`config.mk`:
```
export PLATFORM = asap7
export DESIGN_NAME = booth_mult_seq
export DESIGN_NICKNAME = d
export VERILOG_FILES = /design/src/rtl/booth_mult_seq.sv
export SDC_FILE = /design/constraint.sdc
export NUM_CORES = 1
export LEC_CHECK = 0
export BUFFER_PORTS_ARGS = -buffer_cell BUFx2_ASAP7_75t_R
export CAP_MARGIN = 40
export CORE_MARGIN = 0.75
export CORE_UTILIZATION = 30
export CORNER = TC
export CTS_CLUSTER_SIZE = 30
export DETAILED_ROUTE_END_ITERATION = 8
export SETUP_SLACK_MARGIN = 30.0
export SYNTH_ARGS = -nofsm -noshare
export SYNTH_HDL_FRONTEND = slang
export SYNTH_SLANG_ARGS = --single-unit
```
`constraint.sdc`:
```
# times in ps, capacitances in fF
create_clock -name clk -period 565 [get_ports clk]
set_input_delay 28.25 -clock clk [delete_from_list [all_inputs] [get_ports clk]]
set_output_delay 28.25 -clock clk [all_outputs]
set_load 5 [all_outputs]
```
`src/rtl/booth_mult_seq.sv`:
```
// Sequential radix-2 Booth multiplier for signed or unsigned operands, one Booth step per cycle.
// Latency WIDTH+2 cycles from start to done; no backpressure, and start is ignored unless idle.
module booth_mult_seq #(
    parameter int WIDTH = 8
) (
    input  logic                 clk,
    input  logic                 rst,
    input  logic                 start,
    input  logic                 is_signed,
    input  logic [WIDTH-1:0]     m,
    input  logic [WIDTH-1:0]     q,
    output logic                 busy,
    output logic                 done,
    output logic [2*WIDTH-1:0]   product
);

    localparam int CW = $clog2(WIDTH + 2);
    localparam logic [CW-1:0] CNT_INIT = CW'(WIDTH + 1);

    typedef enum logic [1:0] {
        IDLE = 2'd0,
        RUN  = 2'd1,
        DONE = 2'd2
    } state_t;

    state_t state, state_nxt;

    logic [WIDTH:0]   a_reg;
    logic [WIDTH:0]   q_reg;
    logic [WIDTH:0]   m_reg;
    logic             qm1;
    logic [CW-1:0]    cnt;

    logic             load;
    logic             step;
    logic             last_step;

    logic [WIDTH+1:0] a_ext;
    logic [WIDTH+1:0] m_ext;
    logic [WIDTH+1:0] sum;
    logic [WIDTH:0]   a_nxt;
    logic [WIDTH:0]   q_nxt;

    assign last_step = (cnt == CW'(1));

    always_ff @(posedge clk) begin
        if (rst) begin
            state <= IDLE;
        end else begin
            state <= state_nxt;
        end
    end

    always_comb begin
        state_nxt = state;
        busy      = 1'b0;
        done      = 1'b0;
        load      = 1'b0;
        step      = 1'b0;
        case (state)
            IDLE: begin
                if (start) begin
                    load      = 1'b1;
                    state_nxt = RUN;
                end
            end
            RUN: begin
                busy = 1'b1;
                step = 1'b1;
                if (last_step) begin
                    state_nxt = DONE;
                end
            end
            DONE: begin
                done      = 1'b1;
                state_nxt = IDLE;
            end
            default: begin
                state_nxt = IDLE;
            end
        endcase
    end

    // One extra guard bit on the add keeps A+/-M exact before the arithmetic shift.
    always_comb begin
        a_ext = {a_reg[WIDTH], a_reg};
        m_ext = {m_reg[WIDTH], m_reg};
        case ({q_reg[0], qm1})
            2'b01:   sum = a_ext + m_ext;
            2'b10:   sum = a_ext - m_ext;
            default: sum = a_ext;
        endcase
        a_nxt = sum[WIDTH+1:1];
        q_nxt = {sum[0], q_reg[WIDTH:1]};
    end

    always_ff @(posedge clk) begin
        if (rst) begin
            a_reg   <= '0;
            q_reg   <= '0;
            m_reg   <= '0;
            qm1     <= 1'b0;
            cnt     <= '0;
            product <= '0;
        end else if (load) begin
            m_reg <= is_signed ? {m[WIDTH-1], m} : {1'b0, m};
            q_reg <= is_signed ? {q[WIDTH-1], q} : {1'b0, q};
            a_reg <= '0;
            qm1   <= 1'b0;
            cnt   <= CNT_INIT;
        end else if (step) begin
            a_reg <= a_nxt;
            q_reg <= q_nxt;
            qm1   <= q_reg[0];
            cnt   <= cnt - CW'(1);
            if (last_step) begin
                product <= {a_nxt[WIDTH-2:0], q_nxt};
            end
        end
    end

endmodule

```
# After elaboration in Yosys (flattened, before gate mapping)

Index checks and enable logic that the tools add are counted.

Muxes and demuxes: 14
Reduce and logical (&&, ||, !) cells: 7
Equal/unequal tests: 7
Bitwise logic cells: 1
Add/subtract/negate cells: 3

Operators with widths:

| operator            | count |
|---|---|
| $mux 9              | 4 |
| $pmux 10 s2         | 1 |
| $add 9x9->10        | 1 |
| $sub 9x9->10        | 1 |
| $mux 4              | 2 |
| $eq 2x1->1 const B  | 2 |
| $eq 2x2->1 const B  | 2 |
| $eq 4x1->1 const B  | 1 |
| $mux 1              | 4 |
| $mux 2              | 2 |
| $ne 2x2->1 const B  | 2 |
| $pmux 2 s2          | 1 |
| $reduce_and 2->1    | 2 |
| $reduce_bool 2->1   | 2 |
| $sub 4x1->4 const B | 1 |
| $reduce_and 3->1    | 1 |
| $logic_not 2->1     | 1 |
| $reduce_or 2->1     | 1 |
| $not 1->1           | 1 |

Output and inout port bits: 18
Input bits: 20
Logic and storage cells: 41
Register bits after elaboration: 50

# Logic depth before layout (Yosys ltp)

Gate-level depths: netlist (run 1).

Depth in word-level cells: 4
Mapped depth: 11

# Worst setup path after synthesis (run 1)

OpenSTA, ideal clock, no wires.

Kind: register -> register
From: reg q_reg[0]
To: reg a_reg[7]
Arrival time: 384.5 ps
Library setup time: 17.6 ps
Setup slack: 163.0 ps
Buffers on the path: 0
Cell stages (with the launch flop): 12
Cells stage by stage: DFFHQNx1 > INVx4 > AO21x1 > XNOR2x2 > FAx1 > MAJx2 > AO211x2 > AO21x1 > AO21x1 > XNOR2x1 > AND5x1 > OR3x1

Word-level cells in the longest chain between the ends: 2
Elaborated cells on any way between the ends: 3
Classes of those cells: eq/ne: 2; mux: 1

RTL lines:

| item                                     | RTL line | text |
|---|---|---|
| start: declaration                       | 29       | `logic [WIDTH:0] q_reg;` |
| start signal: assignment                 | 107      | `q_reg <= is_signed ? {q[WIDTH-1], q} : {1'b0, q};` |
| start signal: assignment                 | 113      | `q_reg <= q_nxt;` |
| $eq 2x2->1 or $eq 2x1->1 (tied branches) | 88       | `case ({q_reg[0], qm1})` |
| $pmux 10 s2 *                            | 88       |  |
| end signal: assignment                   | 112      | `a_reg <= a_nxt;` |
| end: declaration                         | 28       | `logic [WIDTH:0] a_reg;` |

Mark *: on every way between the ends. The rest lies on a longest branch, timed or not.
A chain may end at the register's enable or synchronous reset.

# Worst setup path after layout (run 1)

Same ends and word-level chain as after synthesis.

==> results of run 1 <==
[final timing paths]
| kind | from | endpoint | slack, ps | depth (start not counted) |
|---|---|---|---|---|
| max reg2reg | q_reg[0] | a_reg[7] | 145 | 11 |
| max | q_reg[0] | a_reg[7] | 145 | 11 |
| min | rst | q_reg[1] | 3 | 2 |
| min reg2reg | q_reg[1] | q_reg[1] | 63 | 1 |
[layout make-up]
type	instances	area [sq um]
clock inverter	2	0.204
timing repair buffer	45	3.31
fill	638	89.4
multi-input combinational	217	24.3
clock buffer	6	0.627
sequential	50	14.6
inverter	37	1.66
tap	86	2.51
[logic make-up (layout without fill, tap and decap cells)]
group	Yosys count	count (layout)	share of synthesized area (%)
AO/OA/AOI/OAI	95	95	26.9
XOR/XNOR	25	25	9.78
adder cells (fa/ha/maj)	5	5	1.75
buffers and inverters	53	90	6.81
flip-flops	50	50	34.9
AND/OR/NAND/NOR	92	92	19.9
[per-layer routing]
layer | up-vias | global-route usage [%] | share of wire, % | wire length, um
M3 | 93 | 12.1 | 52 | 417
M6 | 0 | 0 | 0 | 0
M5 | 0 | 1.79 | 3.7 | 30
M4 | 34 | 1.17 | 3.7 | 30
M1 | 1170 | - | - | -
M2 | 1607 | 12.5 | 41 | 328
M7 | - | 0 | 0 | 0
[worst reg2reg max path: stages (launching register included)]
cell and delay [ps]:
DFFHQNx1 79, INVx4 23, AO21x1 28, XNOR2x2 40, FAx1 36, MAJx2 40
AO211x2 28, AO21x1 25, AO21x1 25, XNOR2x1 26, AND5x1 43, OR3x1 17
[metrics by stage]
stage / util (%) / power, mW / worst slack (ps) / instances / hold WS (ps)
floorplan: - / 0.251 / 163 / 320 / 45.0
global placement: 33.6 / 0.266 / 153 / 429 / 63.7
CTS: 34.6 / 0.323 / 146 / 443 / 1.61
detailed placement: 33.6 / 0.267 / 149 / 429 / 63.4
finish: 34.6 / 0.321 / 145 / 443 / 2.88
global route: 34.6 / 0.333 / 134 / 443 / 1.45
[power groups by stage]
stage / combinational (mW) / sequential [mW] / clock [mW]
global placement: 0.131 / 0.135 / 0
floorplan: 0.118 / 0.134 / 0
CTS: 0.133 / 0.131 / 0.0600
global route: 0.138 / 0.132 / 0.0634
finish: 0.132 / 0.131 / 0.0587
detailed placement: 0.131 / 0.135 / 0
[layout by cell type, fill, tap and decap left out, drive strengths merged, types with 3 or more instances in the layout]
master and instances:
AND2 18, AND3 11, AND4 3, AO21 21
AO22 5, AO221 3, AO32 4, AOI21 4
AOI211 6, BUF 51, DFFHQN 50, INV 39
MAJ 4, NAND2 31, NOR2 13, OA21 8
OA211 39, OR2 4, OR3 8, XNOR2 18
XOR2 7
==> flow_summary.json, run 1 <==
{
  "design.core.area_sq_um": 137,
  "fin_area_sq_um": 47.2,
  "path_clk_slew_ps": 31,
  "ant_nets": 0,
  "max_stage_delay_ps": 79,
  "cap_violations": 0,
  "tritoncts": "built",
  "die_w_um": 13.3,
  "num_vias": 2904,
  "slew_headroom_pct": 41.1,
  "clock_skew_ps": 3.91,
  "die_h_um": 13.3,
  "wire_per_inst_um": 1.82,
  "gp_congestion": 0.565,
  "cts_resized": 0,
  "cp_slowest_cell": "DFFHQNx1",
  "drc": 0,
  "crit_arrival_ps": 469,
  "p_sw_mw": 0.113,
  "cts_root_buffer": "BUFx4",
  "cts.sinks": 50,
  "final_nets": 377,
  "antennaDiodeCount": 0,
  "drt_iter0_markers": 56,
  "grt_max_degree": 32,
  "timing.final.hold_violations": 0,
  "power_density_nw_per_um2": 6810,
  "start_util_pct": 30.6,
  "setup_viol_count_final": 0,
  "required_ps": 614,
  "final.setup.tns_ps": 0,
  "swShare_pct": 35.2,
  "grt_pass1_wl_mm": 1.31,
  "status": "finished, final reports clean",
  "start_kind": "flip-flop",
  "ys_seq_elements": 50,
  "crit_family": "compound AO/OA/AOI/OAI gates",
  "first_pass_iters": 3,
  "boundaryPins": 38,
  "max_clock_freq_ghz": 2.38,
  "period_minus_slack_ps": 420,
  "num_rows": 43,
  "drt_wl_total_um": 807,
  "drive_gt1_share_pct": 42.6,
  "area_delta_synth_final_pct": 13.1,
  "portBuffers": 37,
  "crit_top_cell": "AO21x1",
  "path_cells": "INVx4 -> AO21x1 -> XNOR2x2 -> FAx1 -> MAJx2 -> AO211x2 -> AO21x1 -> AO21x1 -> XNOR2x1 -> AND5x1 -> OR3x1",
  "top_register": "product",
  "grt_pass1_vias": 2906,
  "p_comb_share_pct": 41.0,
  "netlist_area_sq_um": 41.8,
  "finalCritPeriodShare_pct": 74.4,
  "clkPwrFrac_pct": 18.3,
  "via_per_inst": 6.56,
  "die_area_sq_um": 177,
  "seqPwrFrac_pct": 40.7,
  "syn-num-nets": 341,
  "critPathKind": "reg2reg",
  "yosys.area.top_type": "DFFHQNx1",
  "end_kind": "flip-flop",
  "grt_overflow_total": 0,
  "ys_top_cells_by_area": "DFFHQNx1, OA211x2, NAND2x1",
  "worst_pin_slew_ps": 188,
  "synth_common_cells": "DFFHQNx1, OA211x2, INVx1, NAND2x1, AO21x1",
  "h-tree-depth": 2,
  "cts_buffer_depth": 2,
  "maxSlewViolCount": 0,
  "gr-usage-all-layers_pct": 5.68,
  "cts_made_buffers": 5,
  "synthFlopType": "DFFHQNx1",
  "synth_top_area_share_pct": 34.9,
  "synth_area_per_cell_sq_um": 0.130,
  "yosysMostFrequentCell": "DFFHQNx1",
  "place_area_sq_um": 46.0,
  "crit_fanout": 9,
  "intPower_mw": 0.208,
  "synth_cells": 320,
  "postCtsHoldBufs": 6,
  "cts_setup_buffers": 0,
  "yosys_warnings": 1,
  "yosysUniqueCellTypes": 33,
  "ys_seq_area_share_pct": 34.9,
  "place_hpwl_um": 601,
  "worst-path-buf-inv": 1,
  "synthArstFlopShare_pct": 0,
  "leakage_nw": 40.0,
  "irDropWorstVdd_uv": 2440,
  "min_path_type": "in2reg",
  "rsz0062_at_grt": "false",
  "clk_latency_ps": 60,
  "largest_reg_flops": 16
}
No activity file was read; power rests on OpenSTA's default activity.
==> inputs of run 2 (changes only) <==
Clock period 565 ps to 440 ps, I/O delays scaled along.
==> run 2 against run 1 <==
Compared with the run above: die area did not move; worst hold slack improved by 0.72 ps; cell area rose by 1.8%; via count rose by 1.3%; sequential share of layout area fell by 0.55 points; critical endpoint unchanged; core utilization rose by 0.63 points; highest routed layer unchanged; first-iteration DRC count rose by 70%; clock power rose by 72%; non-clock buffer count rose by 5; count of clock-buffer cells in the layout rose by 2; register-to-register slack got worse by 100 ps; sequential power rose by 27%.
==> flow_summary.json, run 2 (synthesized netlist as in run 1, its figures left out) <==
{
  "die_area_sq_um": 177,
  "grt_max_degree": 32,
  "final.setup.tns_ps": 0,
  "start_util_pct": 30.6,
  "fin_area_sq_um": 48.1,
  "via_per_inst": 6.57,
  "crit_fanout": 9,
  "final_nets": 382,
  "cts_made_buffers": 5,
  "num_vias": 2942,
  "area_delta_synth_final_pct": 15.2,
  "ant_nets": 0,
  "end_kind": "flip-flop",
  "slew_headroom_pct": 38.3,
  "gp_congestion": 0.552,
  "place_area_sq_um": 46.2,
  "critPathKind": "reg2reg",
  "largest_reg_flops": 16,
  "p_total_mw": 0.440,
  "path_clk_slew_ps": 29,
  "die_h_um": 13.3,
  "setup_viol_count_final": 0,
  "antennaDiodeCount": 0,
  "required_ps": 489,
  "grt_use_m2_pct": 12.4,
  "portBuffers": 37,
  "rsz0062_at_grt": "false",
  "start_kind": "flip-flop",
  "fillers": 678,
  "drt_iter0_markers": 95,
  "cts_buffer_depth": 2,
  "drt_wl_total_um": 816,
  "fin_util_pct": 35.2,
  "irDropWorstVdd_uv": 2400,
  "rrSetupSlack_ps": 44,
  "whs_ps": 3.60,
  "grt_overflow_total": 0,
  "h-tree-depth": 2,
  "top_register": "product",
  "first_pass_iters": 2,
  "cts_root_buffer": "BUFx4",
  "worst_pin_slew_ps": 197,
  "layout_common_cells": "DFFHQNx1, BUFx2, OA211x2",
  "period_minus_slack_ps": 396,
  "status": "finished, final reports clean",
  "timing.final.hold_violations": 0,
  "m3_usage_pct": 12.2,
  "drc": 0,
  "clock_skew_ps": 4.39,
  "num_rows": 43,
  "leakage_nw": 41.4,
  "cts.sinks": 50,
  "wire_per_inst_um": 1.82,
  "place_hpwl_um": 601,
  "cap_violations": 0,
  "max_clock_freq_ghz": 2.53,
  "design.core.area_sq_um": 137,
  "ff2ff_path_depth": 11,
  "boundaryPins": 38,
  "gr-usage-all-layers_pct": 5.79,
  "min_path_type": "in2reg",
  "clk_latency_ps": 60,
  "use_m4_pct": 1.89,
  "die_w_um": 13.3,
  "maxSlewViolCount": 0,
  "grt_pass1_wl_mm": 1.31,
  "grt_pass1_vias": 2795,
  "top_usage_layer": "M2",
  "finalCritPeriodShare_pct": 90.0,
  "power_density_nw_per_um2": 9160,
  "drive_gt1_share_pct": 43.4,
  "tritoncts": "built",
  "crit_arrival_ps": 445,
  "final_common_cell": "DFFHQNx1",
  "whs_path_depth": 4
}
-- run 2: cell count changes in the layout (fill, tap and decap cells not counted) --
| cell | previous run | this run |
|---|---|---|
| BUFx10 | 0 | 1 |
| BUFx2 | 43 | 44 |
| BUFx24 | 0 | 1 |
| BUFx3 | 2 | 6 |
| INVx5 | 2 | 0 |
-- run 2: cell type report --
cell class	count	area, sq um	share of cell area (%)
clock buffer	8	1.27	2.64
inverter	37	1.66	3.46
timing repair buffer	50	3.73	7.76
multi-input combinational	217	24.3	50.6
tap	86	2.51	5.22
sequential	50	14.6	30.3
-- run 2: where the power goes --
group / leakage (nW) / switching [mW] / internal, mW
Clock: 1.76 / 0.0445 / 0.0568
Sequential: 11.2 / 0.0124 / 0.154
Combinational: 28.5 / 0.0849 / 0.0877
Total: 41.4 / 0.142 / 0.299
-- run 2: metal layers --
layer  wire length [um]  part of all wire (%)
M4                   43                   5.3
M3                  416                    51
M5                   26                   3.2
M7                    0                     0
M2                  330                    40
M6                    0                     0
-- run 2: worst paths after layout --
path         startpoint        to
max            q_reg[0]  a_reg[7]
max reg2reg    q_reg[0]  a_reg[7]
min                q[1]  q_reg[1]
min reg2reg    q_reg[3]  q_reg[3]
-- run 2: critical path, cell delays in order (launching register included) --
cell      delay [ps]
DFFHQNx1          66
INVx4             19
AO21x1            26
XNOR2x2           39
FAx1              31
MAJx2             38
AO211x2           28
AO21x1            26
AO21x1            25
XNOR2x1           26
AND5x1            43
OR3x1             17
-- run 2: timing repair --
item                       4_1_cts  5_1_grt
setup endpoints to repair        0        1
hold buffers                     7        0
hold endpoints to repair        12        0
setup buffers                    0        1
resized for setup                0        0
-- run 2: per-stage QoR --
stage | setup slack [ps] | std cells
2_1_floorplan | 38.0 | 320
3_3_place_gp | 41.9 | 432
3_5_place_dp | 37.5 | 432
4_1_cts | 37.2 | 447
5_1_grt | 33.5 | 448
6_report | 44.1 | 448
==> inputs of run 3 (changes only) <==
Settings changed: PLACE_DENSITY from default to 0.55.
==> run 3 against run 2 <==
Compared with the run above: non-clock buffer count grew 1; clock skew increased by 0.65 ps; die area unchanged; worst hold slack got worse by 0.40 ps.
==> flow_summary.json, run 3 (synthesized netlist as in run 1, its figures left out) <==
{
  "power_density_nw_per_um2": 9070,
  "top_register": "product",
  "boundaryPins": 38,
  "cts_root_buffer": "BUFx4",
  "maxSlewViolCount": 0,
  "crit_family": "compound AO/OA/AOI/OAI gates",
  "p_comb_share_pct": 39.5,
  "irDropWorstVdd_uv": 2050,
  "fillers": 640,
  "die_w_um": 13.3,
  "gr-usage-all-layers_pct": 5.66,
  "drive_gt1_share_pct": 43.5,
  "max_stage_delay_ps": 67,
  "h-tree-depth": 2,
  "reg2reg_from": "q_reg[0]",
  "grt_max_degree": 32,
  "largest_reg_flops": 16,
  "status": "finished, final reports clean",
  "seqPwrFrac_pct": 38.2,
  "final_common_cell": "DFFHQNx1",
  "rsz0062_at_grt": "false",
  "cts_buffer_depth": 2,
  "hp-start": "q[1]",
  "clk_latency_ps": 61,
  "period_minus_slack_ps": 397,
  "timing.final.hold_violations": 0,
  "drt_iter0_markers": 61,
  "p_sw_mw": 0.145,
  "leakage_nw": 41.5,
  "preCtsSetupSlack_ps": 39.3,
  "min_path_type": "in2reg",
  "whs_path_depth": 4,
  "path_cells": "INVx4 -> AO21x1 -> XNOR2x2 -> FAx1 -> MAJx2 -> AO211x2 -> AO21x1 -> AO21x1 -> XNOR2x1 -> AND5x1 -> OR3x1",
  "reg2reg_to": "a_reg[7]",
  "cts_made_buffers": 5,
  "cap_violations": 0,
  "min_to": "q_reg[1]",
  "wire_per_inst_um": 1.79,
  "cts.sinks": 50,
  "place_hpwl_um": 605,
  "area_delta_synth_final_pct": 15.2,
  "ant_nets": 0,
  "grt_overflow_total": 0,
  "setup_slack_ps": 42.6,
  "num_vias": 2895,
  "final_nets": 383,
  "final.setup.tns_ps": 0,
  "die_area_sq_um": 177,
  "crit_fanout": 9,
  "tritoncts": "built",
  "whs_ps": 3.20,
  "worst_pin_slew_ps": 190,
  "cp_slowest_cell": "DFFHQNx1",
  "max_clock_freq_ghz": 2.52,
  "worst-path-buf-inv": 1,
  "rrSetupSlack_ps": 43,
  "crit_top_cell": "AO21x1",
  "swShare_pct": 33.3,
  "critPathKind": "reg2reg",
  "die_h_um": 13.3,
  "drt_wl_total_um": 805,
  "path_clk_slew_ps": 30,
  "start_kind": "flip-flop",
  "start_util_pct": 30.6,
  "intPower_mw": 0.291,
  "clkPwrFrac_pct": 22.3,
  "drc": 0,
  "grt_pass1_wl_mm": 1.29,
  "layout_common_cells": "DFFHQNx1, BUFx2, OA211x2",
  "end_kind": "flip-flop",
  "finalCritPeriodShare_pct": 90.3,
  "num_rows": 43,
  "crit_arrival_ps": 449,
  "antennaDiodeCount": 0,
  "via_per_inst": 6.45,
  "cts_resized": 0,
  "design.core.area_sq_um": 137,
  "p_total_mw": 0.436,
  "grt_pass1_vias": 2689,
  "cp.depth": 11,
  "first_pass_iters": 4,
  "slew_headroom_pct": 40.5,
  "clock_skew_ps": 5.04,
  "setup_viol_count_final": 0,
  "ff2ff_path_depth": 11,
  "portBuffers": 37,
  "required_ps": 491,
  "gp_congestion": 0.546
}
-- run 3: cell types whose count changed in the layout (fill, tap and decap cells not counted) --
cell,delta
INVx6,+1
BUFx3,+1
BUFx10,-1
-- run 3: worst max-delay path by stage --
stage / slack (ps) / start / endpoint
after detailed placement: 39 / q_reg[0] / a_reg[7]
after floorplan: 38 / q_reg[0] / a_reg[7]
after CTS: 40 / q_reg[0] / a_reg[7]
final: 43 / q_reg[0] / a_reg[7]
after global routing: 32 / q_reg[0] / a_reg[7]
after global placement: 42 / q_reg[0] / a_reg[7]
-- run 3: layer usage --
layer  track usage, %  up-vias  routed length [um]
M7                  0        -                   0
M6                  0        0                   0
M5               1.04        0                   9
M4               1.84       17                  60
M3               10.6      105                 363
M2               14.1     1588                 372
M1                  -     1185                   -
-- run 3: what timing repair did --
item	CTS	global route
endpoints found under the hold margin	13	0
setup buffers	0	0
setup endpoints to repair	0	1
hold buffers	7	0
-- run 3: area by class of cell --
| type | count | area (sq um) | area share, % |
|---|---|---|---|
| multi-input combinational | 217 | 24.3 | 50.6 |
| sequential | 50 | 14.6 | 30.3 |
| timing repair buffer | 51 | 3.82 | 7.94 |
| tap | 86 | 2.51 | 5.22 |
| inverter | 37 | 1.66 | 3.46 |
| clock buffer | 7 | 1.06 | 2.21 |
| clock inverter | 1 | 0.117 | 0.243 |
-- run 3: worst reg2reg max path, stage by stage, from the launching register on --
cell      delay [ps]
DFFHQNx1          67
INVx4             19
AO21x1            27
XNOR2x2           39
FAx1              34
MAJx2             39
AO211x2           28
AO21x1            25
AO21x1            25
XNOR2x1           26
AND5x1            42
OR3x1             17
-- run 3: through the flow --
step	area [sq um]	utilization, %	instances
6_report	48.1	35.2	449
5_1_grt	48.1	35.2	449
4_1_cts	48.1	35.2	449
3_5_place_dp	46.4	33.9	434
3_3_place_gp	46.4	33.9	434
2_1_floorplan	41.8	-	320
-- run 3: power by group through the flow --
| stage | clock, mW | combinational [mW] | sequential [mW] |
|---|---|---|---|
| after floorplan | 0 | 0.151 | 0.171 |
| after global placement | 0 | 0.171 | 0.172 |
| after detailed placement | 0 | 0.171 | 0.172 |
| after CTS | 0.0986 | 0.173 | 0.167 |
| after global routing | 0.102 | 0.180 | 0.167 |
| final | 0.0972 | 0.172 | 0.166 |
